### src/rtl/alu_arbiter.sv
// Round-robin arbiter sharing one registered ALU among NUM_REQUESTERS execution slots.
// A grant latches operands, pulses alu_enable for one cycle, and returns the result via valid/ready.
module alu_arbiter #(
  parameter int NUM_REQUESTERS = 4,
  parameter int DATA_WIDTH     = 32,
  parameter int PC_WIDTH       = 8,
  parameter int INSTR_WIDTH    = 5,
  parameter int ID_WIDTH       = $clog2(NUM_REQUESTERS)
) (
  input  logic                                  clk,
  input  logic                                  reset,
  input  logic [NUM_REQUESTERS-1:0]             req_valid,
  output logic [NUM_REQUESTERS-1:0]             req_ready,
  input  logic [NUM_REQUESTERS*PC_WIDTH-1:0]    req_pc,
  input  logic [NUM_REQUESTERS*DATA_WIDTH-1:0]  req_imm,
  input  logic [NUM_REQUESTERS*DATA_WIDTH-1:0]  req_rs1,
  input  logic [NUM_REQUESTERS*DATA_WIDTH-1:0]  req_rs2,
  input  logic [NUM_REQUESTERS*INSTR_WIDTH-1:0] req_instruction,
  output logic [NUM_REQUESTERS-1:0]             resp_valid,
  input  logic [NUM_REQUESTERS-1:0]             resp_ready,
  output logic [DATA_WIDTH-1:0]                 resp_data,
  output logic                                  alu_enable,
  output logic [PC_WIDTH-1:0]                   alu_pc,
  output logic [DATA_WIDTH-1:0]                 alu_imm,
  output logic [DATA_WIDTH-1:0]                 alu_rs1,
  output logic [DATA_WIDTH-1:0]                 alu_rs2,
  output logic [INSTR_WIDTH-1:0]                alu_instruction,
  input  logic [DATA_WIDTH-1:0]                 alu_out,
  output logic                                  busy,
  output logic [ID_WIDTH-1:0]                   grant_id
);

  typedef enum logic [1:0] {
    ST_IDLE,
    ST_ISSUE,
    ST_WAIT,
    ST_RESPOND
  } state_t;

  state_t              state;
  state_t              state_next;
  logic [ID_WIDTH-1:0] last;
  logic [ID_WIDTH-1:0] pick;
  logic [ID_WIDTH-1:0] cand;
  logic                pick_found;
  logic                grant_fire;

  // Round-robin search starting just after the last granted requester.
  always_comb begin
    // NOTE: every variable gets a default before any branch so no latch is inferred.
    pick       = '0;
    pick_found = 1'b0;
    cand       = '0;
    for (int k = 1; k <= NUM_REQUESTERS; k++) begin
      cand = ID_WIDTH'((int'(last) + k) % NUM_REQUESTERS);
      if (!pick_found && req_valid[cand]) begin
        pick       = cand;
        pick_found = 1'b1;
      end
    end
  end

  assign grant_fire = (state == ST_IDLE) && pick_found;

  // Reset gating keeps the grant quiet while the block is held in reset.
  always_comb begin
    req_ready = '0;
    if (reset && grant_fire) begin
      req_ready[pick] = 1'b1;
    end
  end

  always_comb begin
    state_next = state;
    case (state)
      ST_IDLE:    if (grant_fire) state_next = ST_ISSUE;
      ST_ISSUE:   state_next = ST_WAIT;
      ST_WAIT:    state_next = ST_RESPOND;
      ST_RESPOND: if (resp_ready[grant_id]) state_next = ST_IDLE;
      default:    state_next = ST_IDLE;
    endcase
  end

  always_ff @(posedge clk or negedge reset) begin
    if (!reset) begin
      state <= ST_IDLE;
    end else begin
      // NOTE: sequential state uses non-blocking assignments so all flops update together.
      state <= state_next;
    end
  end

  // Operand capture, ALU sequencing and response registers.
  always_ff @(posedge clk or negedge reset) begin
    if (!reset) begin
      alu_enable      <= 1'b0;
      alu_pc          <= '0;
      alu_imm         <= '0;
      alu_rs1         <= '0;
      alu_rs2         <= '0;
      alu_instruction <= '0;
      resp_valid      <= '0;
      resp_data       <= '0;
      grant_id        <= '0;
      last            <= ID_WIDTH'(NUM_REQUESTERS - 1);
      busy            <= 1'b0;
    end else begin
      alu_enable <= 1'b0;
      busy       <= (state_next != ST_IDLE);
      case (state)
        ST_IDLE: begin
          if (grant_fire) begin
            alu_pc          <= req_pc[int'(pick)*PC_WIDTH +: PC_WIDTH];
            alu_imm         <= req_imm[int'(pick)*DATA_WIDTH +: DATA_WIDTH];
            alu_rs1         <= req_rs1[int'(pick)*DATA_WIDTH +: DATA_WIDTH];
            alu_rs2         <= req_rs2[int'(pick)*DATA_WIDTH +: DATA_WIDTH];
            alu_instruction <= req_instruction[int'(pick)*INSTR_WIDTH +: INSTR_WIDTH];
            grant_id        <= pick;
            last            <= pick;
            alu_enable      <= 1'b1;
          end
        end
        ST_WAIT: begin
          // The ALU registered its result on the edge that ended ISSUE.
          resp_data  <= alu_out;
          resp_valid <= NUM_REQUESTERS'(1) << grant_id;
        end
        ST_RESPOND: begin
          if (resp_ready[grant_id]) begin
            resp_valid <= '0;
          end
        end
        default: ;
      endcase
    end
  end

endmodule

### config.mk
export PLATFORM = asap7
export DESIGN_NAME = alu_arbiter
export DESIGN_NICKNAME = d
export VERILOG_FILES = /design/src/rtl/alu_arbiter.sv
export SDC_FILE = /design/constraint.sdc
export NUM_CORES = 1
export LEC_CHECK = 0
export ABC_AREA = 1
export BUFFER_PORTS_ARGS = -buffer_cell BUFx2_ASAP7_75t_R
export CORE_UTILIZATION = 46
export CORNER = BC
export DETAILED_ROUTE_END_ITERATION = 12
export GPL_TIMING_DRIVEN = 0
export PLACE_DENSITY_LB_ADDON = 0.12
export SYNTH_ARGS = -nofsm -noshare
export SYNTH_HDL_FRONTEND = slang
export SYNTH_SLANG_ARGS = --single-unit
### constraint.sdc
# times in ps, capacitances in fF
create_clock -name clk -period 284 [get_ports clk]
set_input_delay 42.6 -clock clk [delete_from_list [all_inputs] [get_ports clk]]
set_output_delay 42.6 -clock clk [all_outputs]
set_load 1 [all_outputs]
**Word-level counts from Yosys, hierarchy flattened**

Index checks and enable logic that the tools add are counted.

- Flip-flop bits (word level): 153
- Output and inout bits: 153

- $add $sub $neg: 4
- Multiply operators: 1
- Magnitude comparators: 7
- Equality and inequality tests: 4
- Shift-type cells: 6
- Muxes and demuxes: 28
- Reduce and logical (&&, ||, !) cells: 14

Operator list:

| operator | number |
|---|---|
| variable part select 128 x 8 -> 32 bit | 3 |
| variable part select 32 x 6 -> 8 bit | 1 |
| variable part select 20 x 6 -> 5 bit | 1 |
| < comparator 2 x 3 -> 1 bit, second input constant | 6 |
| two-way mux 1 bit | 12 |
| two-way mux 2 bit | 6 |
| binary-select mux 1 bit (select 2 bit) | 5 |
| two-way mux 4 bit | 2 |
| one-hot mux 2 bit (4 select lines) | 1 |
| one-hot mux 4 bit (2 select lines) | 1 |
| logical AND 1 bit | 6 |
| multiplier 2 x 3 -> 5 bit, second input constant | 1 |
| adder 2 x 1 -> 2 bit, second input constant | 2 |
| adder 2 bit, second input constant | 2 |
| equality test 2 bit, second input constant | 2 |
| AND reduction 2 bit | 2 |
| nonzero test 2 bit | 2 |
| << shifter 1 x 2 -> 4 bit, first input constant | 1 |
| zero test 1 bit | 3 |
| demux 1 bit (select 2 bit) | 1 |
| equality test 2 x 1 -> 1 bit, second input constant | 1 |
| >= comparator 2 x 1 -> 1 bit, second input constant | 1 |
| zero test 2 bit | 1 |
| inequality test 2 bit, second input constant | 1 |

**Logic depth before layout (Yosys ltp)**

Gate-level depths: netlist of the first run.

- Depth after elaboration: 18
- Gate-level depth with buffers: 16
- Mapped depth without buffers: 12

**Least setup slack after synthesis of the first run**

OpenSTA, ideal clock, no wires.

- Kind: reg-to-output
- From: reg last[0]
- To: out req_ready[3]
- Arrival: 240.3 ps
- Required time: 241.4 ps
- Slack: 1.1 ps
- Stages on the path, launching flop included: 14
- Cells stage by stage: DFFASRHQNx1 > BUFx6f > INVx4 > NAND2x1 > NAND2x1 > NAND2x1 > NAND2x1 > NAND2x2 > INVx1 > OAI21x1 > BUFx6f > NOR2x2 > BUFx2 > AND3x1

- Cells in the longest elaborated chain, start to end: 18
- Elaborated cells on any way between the ends: 34
- Classes of those cells: 4 x add/sub; 2 x order compare; 19 x mux; 9 x reduce/logical

Ends and longest elaborated chain:

| what | line | source |
|---|---|---|
| from (decl) | 42 | `logic [ID_WIDTH-1:0] last;` |
| from (signal assigned) | 105 | `last <= ID_WIDTH'(NUM_REQUESTERS - 1);` |
| from (signal assigned) | 119 | `last <= pick;` |
| adder 2 x 1 -> 2 bit | 55 | `cand = ID_WIDTH'((int'(last) + k) % NUM_REQUESTERS);` |
| binary-select mux 1 bit (select 2 bit) | 56 | `if (!pick_found && req_valid[cand]) begin` |
| two-way mux 1 bit (implied by the code) | 56 |  |
| two-way mux 1 bit | 56 |  |
| zero test 1 bit | 56 |  |
| logical AND 1 bit | 56 |  |
| two-way mux 1 bit | 56 |  |
| zero test 1 bit | 56 |  |
| [2 not listed] | -- |  |
| zero test 1 bit | 56 |  |
| logical AND 1 bit | 56 |  |
| two-way mux 2 bit | 56 |  |
| < comparator 2 x 3 -> 1 bit (implied by the code) / >= comparator 2 x 1 -> 1 bit (equally long branches) | 69 | `req_ready[pick] = 1'b1;` |
| logical AND 1 bit (implied by the code) | 69 |  |
| two-way mux 1 bit (implied by the code) | 69 |  |
| demux 1 bit (select 2 bit) | 69 |  |
| two-way mux 4 bit * | 68 | `if (reset && grant_fire) begin` |
| to (decl) | 13 | `output logic [NUM_REQUESTERS-1:0] req_ready,` |

Mark *: on every way between the ends. The rest lies on a longest branch, timed or not. The select of a mux whose other input is x is not followed.

**Final worst setup path of the first run**

- From: reg last[0]
- To: out req_ready[2]

Same word-level chain as after synthesis.

==> reports/results.tsv, run 1 <==
metric	value	unit
failing checks	negative setup slack	
placed cells	2507	
Slew headroom	62.1	%
routability cong.	0.600	
Post-Synthesis Cells	1573	
final setup vio count	107	
IO Port Bufs	630	
status	complete, but fails checks	
clock transition at the registers of the reported paths	15	ps
most frequent cells in the layout	BUFx2, NAND2x1, OAI21x1, AOI21x1, INVx1	
largest net degree at the start of global routing	59	
CTS H-tree depth	4	
syn_area_per_cell	0.122	um^2
setup total negative slack	-2405	ps
fin crit share	123	%
total of max-cap violations	0	
DRC	0	
Hold WC Path Type	in -> reg	
Die H	22.4	um
Hold Path Origin	alu_out[6]	
crit start category	flop	
DRT iter0 DRCs	202	
clk sinks	153	
Die W	22.4	um
Critical Path End Type	primary output	
Core Box Area	412	um^2
Ys Warns	1	
crit path DAT	307	ps
IO Count	631	
RSZ-0062 raised after global routing	yes	
reg2reg start	last[0]	
Final nets	3068	
clock root cell	BUFx4	
R2R cell count	18	
initial core utilization	46.5	%
fin cells	2753	
Routed WL	6570	um
actual slew at the worst max-slew pin	121	ps
Tot GR Track Use	15.4	%
Fin Clk Skew	4.07	ps
worst-skew pair later-pin latency	65	ps
Synth cell types	25	
CTS tree	done	
Routed Antenna Nets	0	
ANT cells	0	
design area	281	um^2
setup ws final	-65.1	ps
Worst R2R End	alu_pc[2]	
Crit Path Category	reg -> out	
Clock Tree Buf Depth	2	
placement row count	75	
sequential-to-total area share from yosys stat	30.3	%
Layout area overhead	46.4	%
CP Max Fanout	7	
Synth Cell Area	192	um^2
Fin. Hold Viols	0	
Hold EP	resp_data[6]	
dpl hpwl	5130	um
most common cell after layout, fill and taps aside	BUFx2	
share of layout cells above drive strength 1	39.4	%
CTS buffer count	17	
router iterations before antenna repair	4	
vias in the first global route	17400	
Tmin final	349	ps
#FFs+latches synth	153	
pre-CTS setup slack	-39.2	ps
register-to-register setup slack	-27	ps
Die Area	502	um^2
fmax	2860	MHz
Final Max Tran Viols	0	
WL/cell	2.39	um
GRT Residual Overflow	0	
Req. time, crit path	241	ps
Cell Area, Placed	249	um^2
first-pass GRT wire length	9670	um
vias per inst	6.65	
fillers	2307	
vias	18300	
WHS Path Cells	3	
==> flip-flops by register name, summed over array words and instances (netlist names) <==
register and cells:
alu_pc 8, alu_rs1 32, resp_data 32, alu_instruction 5, alu_imm 32, last 2
state 2, grant_id 2, alu_rs2 32, alu_enable 1, resp_valid 4, busy 1
==> Yosys cell counts <==
master / instances / area (um^2)
NAND2x1: 365 / 31.9
OAI21x1: 264 / 30.8
AOI21x1: 257 / 30.0
INVx1: 193 / 8.44
DFFASRHQNx1: 153 / 58.0
NOR2x1: 116 / 10.1
BUFx2: 73 / 5.32
AO21x1: 42 / 3.67
NOR3x1: 35 / 5.61
BUFx3: 33 / 2.89
BUFx6f: 11 / 1.60
AO32x1: 4 / 0.467
BUFx4f: 4 / 0.467
BUFx5: 4 / 0.467
AND2x2: 3 / 0.262
AND3x1: 3 / 0.262
AND4x1: 3 / 0.306
INVx2: 2 / 0.117
NOR2x2: 2 / 0.292
INVx3: 1 / 0.0729
INVx4: 1 / 0.0875
NAND2x2: 1 / 0.146
OR2x2: 1 / 0.0875
TIEHIx1: 1 / 0.0437
XOR2x1: 1 / 0.175
==> worst max-delay path by stage <==
stage	start	end	slack [ps]
after floorplan	last[0]	req_ready[3]	1
after global placement	reset	req_ready[0]	-108
after detailed placement	req_valid[1]	req_ready[2]	-39
final	last[0]	req_ready[2]	-65
after CTS	last[0]	req_ready[2]	-66
after global routing	last[0]	req_ready[0]	-76
==> stage by stage <==
stage | hold slack [ps] | util [%]
6_report | 2.01 | 68.1
3_3_place_gp | 45.7 | 60.3
4_1_cts | 0.0106 | 65.9
5_1_grt | -0.00951 | 68.1
2_1_floorplan | 16.8 | -
3_5_place_dp | 46.0 | 60.5
==> kinds of logic after synthesis <==
group	Yosys count	share of synthesized area, %
other	1	0.0228
XOR/XNOR	1	0.0913
AO/OA/AOI/OAI	567	33.9
buffers and inverters	322	10.2
AND/OR/NAND/NOR	529	25.6
flip-flops	153	30.3
==> cell type report <==
type,count,area [um^2],area share (%)
multi-input cells,1097,115,40.9
repair buffers,848,65.4,23.3
flip-flops and latches,153,58.0,20.7
plain buffers,123,16.2,5.77
inverters,197,8.88,3.16
tie cells,153,6.69,2.38
well taps,150,4.37,1.56
clock buffers,20,3.95,1.41
clock inverters,12,2.27,0.811
==> critical path: stages (launching register included) <==
cell         delay, ps
DFFASRHQNx1         43
BUFx6f              21
BUFx12f             17
AND2x4              14
OAI21x1             10
OAI21x1             15
NAND2x2             18
INVx2                7
OAI21x1             10
BUFx6f              18
BUFx12f             15
BUFx12f             13
AND4x1              20
BUFx3               14
==> repair_timing <==
action	4_1_cts	5_1_grt
pin swaps	16	6
gates cloned	3	11
gates resized for setup	117	72
hold endpoints to repair	130	31
setup buffers	23	21
setup endpoints to repair	113	113
hold buffers	124	36
==> metal layers <==
metal | up-vias | GRT usage [%] | routed length, um
M1 | 6904 | - | -
M5 | 0 | 6.79 | 483
M4 | 394 | 8.01 | 979
M2 | 9528 | 32.7 | 2150
M3 | 1490 | 28.8 | 2950
M6 | 0 | 0 | 0
M7 | - | 0 | 0
Power of run 1 is not shown: default switching activity piles up to over one toggle a cycle in this logic, so the estimate is an artifact.
==> inputs of run 2 (changes only) <==
Settings changed: CORE_UTILIZATION 46 to 42.
==> run 2 against run 1 <==
The run still ends with negative setup slack unresolved. Critical path depth up 1. Sequential share of layout area down 0.11 points. Register-to-register slack worse by 2 ps. Clock skew up 6.2 ps. Routed wire length up 1.7%. Design area up 0.52%. First-iteration DRC count up 40%. Core utilization down 5.3 points. Worst hold slack worse by 0.83 ps. Global-route usage down 1.2 points. Critical endpoint unchanged.
==> reports/results.tsv, run 2 (synthesis gave the netlist of run 1 again) <==
metric	value	unit	change
status	complete, but fails checks		unchanged
failing checks	negative setup slack		unchanged
DRT iter0 DRCs	283		was 202
initial core utilization	42.7	%	was 46.5%
routability cong.	0.613		was 0.600
dpl hpwl	5260	um	was 5130 um
setup ws final	-63.4	ps	was -65.1 ps
Slew headroom	55.6	%	was 62.1%
Die W	23.4	um	was 22.4 um
WHS Path Cells	3		unchanged
vias	18000		was 18300
Layout area overhead	47.2	%	was 46.4%
CP Max Fanout	7		unchanged
CP max stage delay	42	ps	was 43 ps
Hold EP	resp_data[27]		was resp_data[6]
Final Max Tran Viols	0		unchanged
first-pass GRT wire length	9490	um	was 9670 um
placement row count	78		was 75
share of layout cells above drive strength 1	38.0	%	was 39.4%
WL/cell	2.49	um	was 2.39 um
clock transition at the registers of the reported paths	12	ps	was 15 ps
most common cell after layout, fill and taps aside	BUFx2		unchanged
clk sinks	153		unchanged
actual slew at the worst max-slew pin	142	ps	was 121 ps
IO Count	631		unchanged
DRC	0		unchanged
vias per inst	6.68		was 6.65
Tmin final	347	ps	was 349 ps
critical path's slowest cell	DFFASRHQNx1		unchanged
clock root cell	BUFx8		was BUFx4
Core Box Area	449	um^2	was 412 um^2
Top Family by Delay on Critical Path	buffers and inverters		unchanged
Fin Clk Skew	10.2	ps	was 4.07 ps
GRT Residual Overflow	0		unchanged
Util after Layout	62.8	%	was 68.1%
Tot GR Track Use	14.2	%	was 15.4%
final setup vio count	113		was 107
fin crit share	122	%	was 123%
Req. time, crit path	241	ps	about the same
Critical Path End Type	primary output		unchanged
Crit Path Category	reg -> out		unchanged
CTS H-tree depth	4		unchanged
fmax	2880	MHz	was 2860 MHz
most frequent cells in the layout	BUFx2, NAND2x1, OAI21x1, AOI21x1, INVx1		unchanged
reg2reg start	last[0]		unchanged
RSZ-0062 raised after global routing	yes		unchanged
crit path DAT	305	ps	was 307 ps
vias in the first global route	17200		was 17400
setup total negative slack	-2222	ps	was -2405 ps
total of max-cap violations	0		unchanged
Final nets	2997		was 3068
placed cells	2513		was 2507
CTS buffer count	17		unchanged
router iterations before antenna repair	3		was 4
Worst R2R End	alu_rs2[5]		was alu_pc[2]
Clock Tree Buf Depth	2		unchanged
final hold slack	1.17	ps	was 2.01 ps
Die H	23.4	um	was 22.4 um
CP cell instances	BUFx6f -> XOR2x1 -> INVx2 -> NAND2x2 -> BUFx3 -> NOR2x2 -> AOI21x1 -> NAND2x1 -> NOR2x2 -> INVx2 -> BUFx6f -> BUFx12f -> AND4x1 -> BUFx3		was BUFx6f -> BUFx12f -> AND2x4 -> OAI21x1 -> OAI21x1 -> NAND2x2 -> INVx2 -> OAI21x1 -> BUFx6f -> BUFx12f -> BUFx12f -> AND4x1 -> BUFx3
IO Port Bufs	630		unchanged
register-to-register setup slack	-29	ps	was -27 ps
Critical path buffers and inverters	7		unchanged
Fin. Hold Viols	0		unchanged
CTS tree	done		unchanged
Routed WL	6680	um	was 6570 um
largest net degree at the start of global routing	54		was 59
worst-skew pair later-pin latency	66	ps	was 65 ps
crit start category	flop		unchanged
Hold WC Path Type	in -> reg		unchanged
Hold Path Origin	alu_out[27]		was alu_out[6]
Die Area	546	um^2	was 502 um^2
R2R cell count	19		was 18
Routed Antenna Nets	0		unchanged
ANT cells	0		unchanged
fin cells	2688		was 2753
==> run 2: timing repair <==
item / in CTS / in global routing
resized for setup: 156 / 141
setup buffers: 31 / 20
setup endpoints to repair: 113 / 113
hold endpoints to repair: 77 / 4
pin swaps: 18 / 21
hold buffers: 69 / 4
cloned: 1 / 22
==> run 2: per-layer routing <==
metal / track usage, % / wire, um
M2: 29.8 / 2220
M3: 26.2 / 2920
M4: 7.49 / 997
M5: 6.90 / 533
M6: 0 / 0
M7: 0.167 / 9
==> run 2: cell type report <==
cell class                 instances  area, um^2
tap                              156        4.55
tie                              153        6.69
buffer                           124        17.9
inverter                         197        8.89
timing repair buffer             776        62.4
sequential                       153        58.0
clock buffer                      19        5.61
fill                            2571         167
clock inverter                    13        2.93
multi-input combinational       1097         115
==> run 2: worst max path at each step <==
stage	startpoint	end	slack (ps)	cells past startpoint
floorplan	last[0]	req_ready[3]	1	13
global placement	reset	req_ready[0]	-111	3
detailed placement	last[0]	req_ready[2]	-40	14
CTS	last[0]	req_ready[3]	-59	14
global route	last[0]	req_ready[3]	-73	14
finish	last[0]	req_ready[2]	-63	14
==> run 2: stage by stage <==
| step | instance area [um^2] | setup WS, ps |
|---|---|---|
| 2_1_floorplan | 198 | 1.10 |
| 3_3_place_gp | 249 | -111 |
| 3_5_place_dp | 249 | -40.5 |
| 4_1_cts | 271 | -58.8 |
| 5_1_grt | 282 | -73.0 |
| 6_report | 282 | -63.4 |
==> run 2: worst register-to-register path: stages (launching register included) <==
cell,delay [ps]
DFFASRHQNx1,42
BUFx6f,20
INVx8,11
NAND2x2,12
NAND2x2,11
NAND2x1,15
NAND2x1,12
NAND2x2,14
INVx2,6
OAI21x1,10
BUFx6f,18
BUFx12f,17
BUFx6f,11
BUFx6f,11
BUFx12f,13
BUFx12f,29
NAND2x1,9
AOI21x1,10
NOR2x1,11
AOI21x1,10
Power of run 2 is left out for the same reason.
==> inputs of run 3 (changes only) <==
Settings changed: CORE_ASPECT_RATIO from default to 0.9.
==> run 3 against run 2 <==
Global-route usage shrank 0.088 points. Die area is essentially flat. The flow still finishes with violations (negative setup slack). Worst hold slack gained 3.3 ps. Flip-flop and latch count is the same. Routed wire length shrank 2.9%. Worst setup slack gained 4.2 ps. Non-clock buffer count shrank 35. Design area shrank 2.5%. Clock-buffer cell count is the same. Critical endpoint is now req_ready[3]. Clock skew shrank 4.0 ps.
==> reports/results.tsv, run 3 (synthesis gave the netlist of run 1 again) <==
metric	value	unit	change
Die Area	546	um^2	about the same
Routed Antenna Nets	0		unchanged
ANT cells	0		unchanged
Worst R2R End	alu_rs1[17]		was alu_rs2[5]
placement row count	74		was 78
status	complete, but fails checks		unchanged
failing checks	negative setup slack		unchanged
setup total negative slack	-1630	ps	was -2222 ps
Die H	22.3	um	was 23.4 um
Hold WC Path Type	in -> reg		unchanged
DRC	0		unchanged
fmax	2910	MHz	was 2880 MHz
reg2reg start	last[0]		unchanged
Final Max Tran Viols	0		unchanged
Fin. Hold Viols	0		unchanged
router iterations before antenna repair	4		was 3
Slew headroom	36.2	%	was 55.6%
IO Count	631		unchanged
clock root cell	BUFx8		unchanged
Clock Tree Buf Depth	2		unchanged
final hold slack	4.44	ps	was 1.17 ps
Req. time, crit path	241	ps	about the same
vias per inst	6.68		about the same
dpl hpwl	5180	um	was 5260 um
Layout area overhead	43.5	%	was 47.2%
fin crit share	121	%	was 122%
R2R cell count	15		was 19
Critical Path End Type	primary output		unchanged
CP max stage delay	42	ps	about the same
IO Port Bufs	630		unchanged
total of max-cap violations	0		unchanged
vias in the first global route	17100		was 17200
CP Max Fanout	7		unchanged
register-to-register setup slack	-25	ps	was -29 ps
crit-path most repeated cell	BUFx6f		
CP cell instances	BUFx6f -> XOR2x1 -> INVx2 -> NAND2x1 -> BUFx3 -> AOI21x1 -> NAND2x1 -> OAI21x1 -> BUFx6f -> BUFx6f -> NOR2x2 -> BUFx6f -> AND3x1 -> BUFx3		was BUFx6f -> XOR2x1 -> INVx2 -> NAND2x2 -> BUFx3 -> NOR2x2 -> AOI21x1 -> NAND2x1 -> NOR2x2 -> INVx2 -> BUFx6f -> BUFx12f -> AND4x1 -> BUFx3
final setup vio count	106		was 113
actual slew at the worst max-slew pin	204	ps	was 142 ps
first-pass GRT wire length	9570	um	was 9490 um
CTS tree	done		unchanged
worst-skew pair later-pin latency	62	ps	was 66 ps
clock transition at the registers of the reported paths	11	ps	was 12 ps
setup ws final	-59.1	ps	was -63.4 ps
most frequent cells in the layout	BUFx2, NAND2x1, OAI21x1, AOI21x1, INVx1		unchanged
CTS H-tree depth	4		unchanged
crit start category	flop		unchanged
routability cong.	0.590		was 0.613
Final nets	2962		was 2997
Routed WL	6490	um	was 6680 um
clk sinks	153		unchanged
Fin Clk Skew	6.26	ps	was 10.2 ps
CTS buffer count	17		unchanged
GRT Residual Overflow	0		unchanged
Die W	24.5	um	was 23.4 um
Hold Path Origin	alu_out[21]		was alu_out[27]
share of layout cells above drive strength 1	36.8	%	was 38.0%
DRT iter0 DRCs	190		was 283
pre-CTS setup slack	-42.5	ps	was -40.5 ps
WL/cell	2.45	um	was 2.49 um
largest net degree at the start of global routing	72		was 54
initial core utilization	42.7	%	about the same
RSZ-0062 raised after global routing	yes		unchanged
crit path DAT	301	ps	was 305 ps
vias	17700		was 18000
Hold EP	resp_data[21]		was resp_data[27]
Tot GR Track Use	14.1	%	was 14.2%
critical path's slowest cell	DFFASRHQNx1		unchanged
Crit Path Category	reg -> out		unchanged
Tmin final	343	ps	was 347 ps
Core Box Area	449	um^2	about the same
most common cell after layout, fill and taps aside	BUFx2		unchanged
WHS Path Cells	3		unchanged
==> run 3: cell count changes in the layout (fill, tap and decap cells not counted), sizes merged <==
cell | before | now
BUF | 919 | 884
==> run 3: per-stage QoR <==
step	std cells	cell area (um^2)	util, %
2_1_floorplan	1725	198	-
3_3_place_gp	2503	249	55.4
3_5_place_dp	2505	249	55.5
4_1_cts	2639	270	60.2
5_1_grt	2645	275	61.3
6_report	2645	275	61.3
==> run 3: how the worst max path moves through the flow <==
stage | cells after the start | slack [ps] | from | end
floorplan | 13 | 1 | last[0] | req_ready[3]
global placement | 3 | -123 | reset | req_ready[0]
detailed placement | 14 | -42 | req_valid[1] | req_ready[2]
CTS | 14 | -57 | last[0] | req_ready[2]
global route | 14 | -69 | last[0] | req_ready[3]
finish | 14 | -59 | last[0] | req_ready[3]
==> run 3: layout make-up <==
class | count | area, um^2
fill | 2528 | 174
multi-input combinational | 1097 | 115
clock inverter | 13 | 2.96
clock buffer | 19 | 5.72
inverter | 197 | 8.88
timing repair buffer | 741 | 57.2
buffer | 124 | 16.5
tap | 148 | 4.32
tie | 153 | 6.69
sequential | 153 | 58.0
==> run 3: critical path: cells and delay by family, from the launching register on <==
family | cells | cell delay (ps)
DFF | 1 | 42
xor gates and xnor gates | 1 | 22
buffers and inverters | 7 | 104
AOI/OAI and AO/OA | 2 | 18
and+or+nand+nor | 4 | 48
==> run 3: metal layers <==
| layer | wire length (um) | global-route usage, % | part of all wire, % |
|---|---|---|---|
| M7 | 0 | 0 | 0 |
| M6 | 0 | 0 | 0 |
| M5 | 475 | 6.21 | 7.3 |
| M4 | 854 | 7.26 | 13 |
| M3 | 2870 | 26.3 | 44 |
| M2 | 2290 | 30.1 | 35 |
==> run 3: repair_timing <==
action	CTS	global route
resized for setup	119	93
cloned	5	6
hold endpoints to repair	87	0
hold buffers	70	0
pin swaps	18	18
setup endpoints to repair	115	113
setup buffers	27	2
Power of run 3 is left out for the same reason.
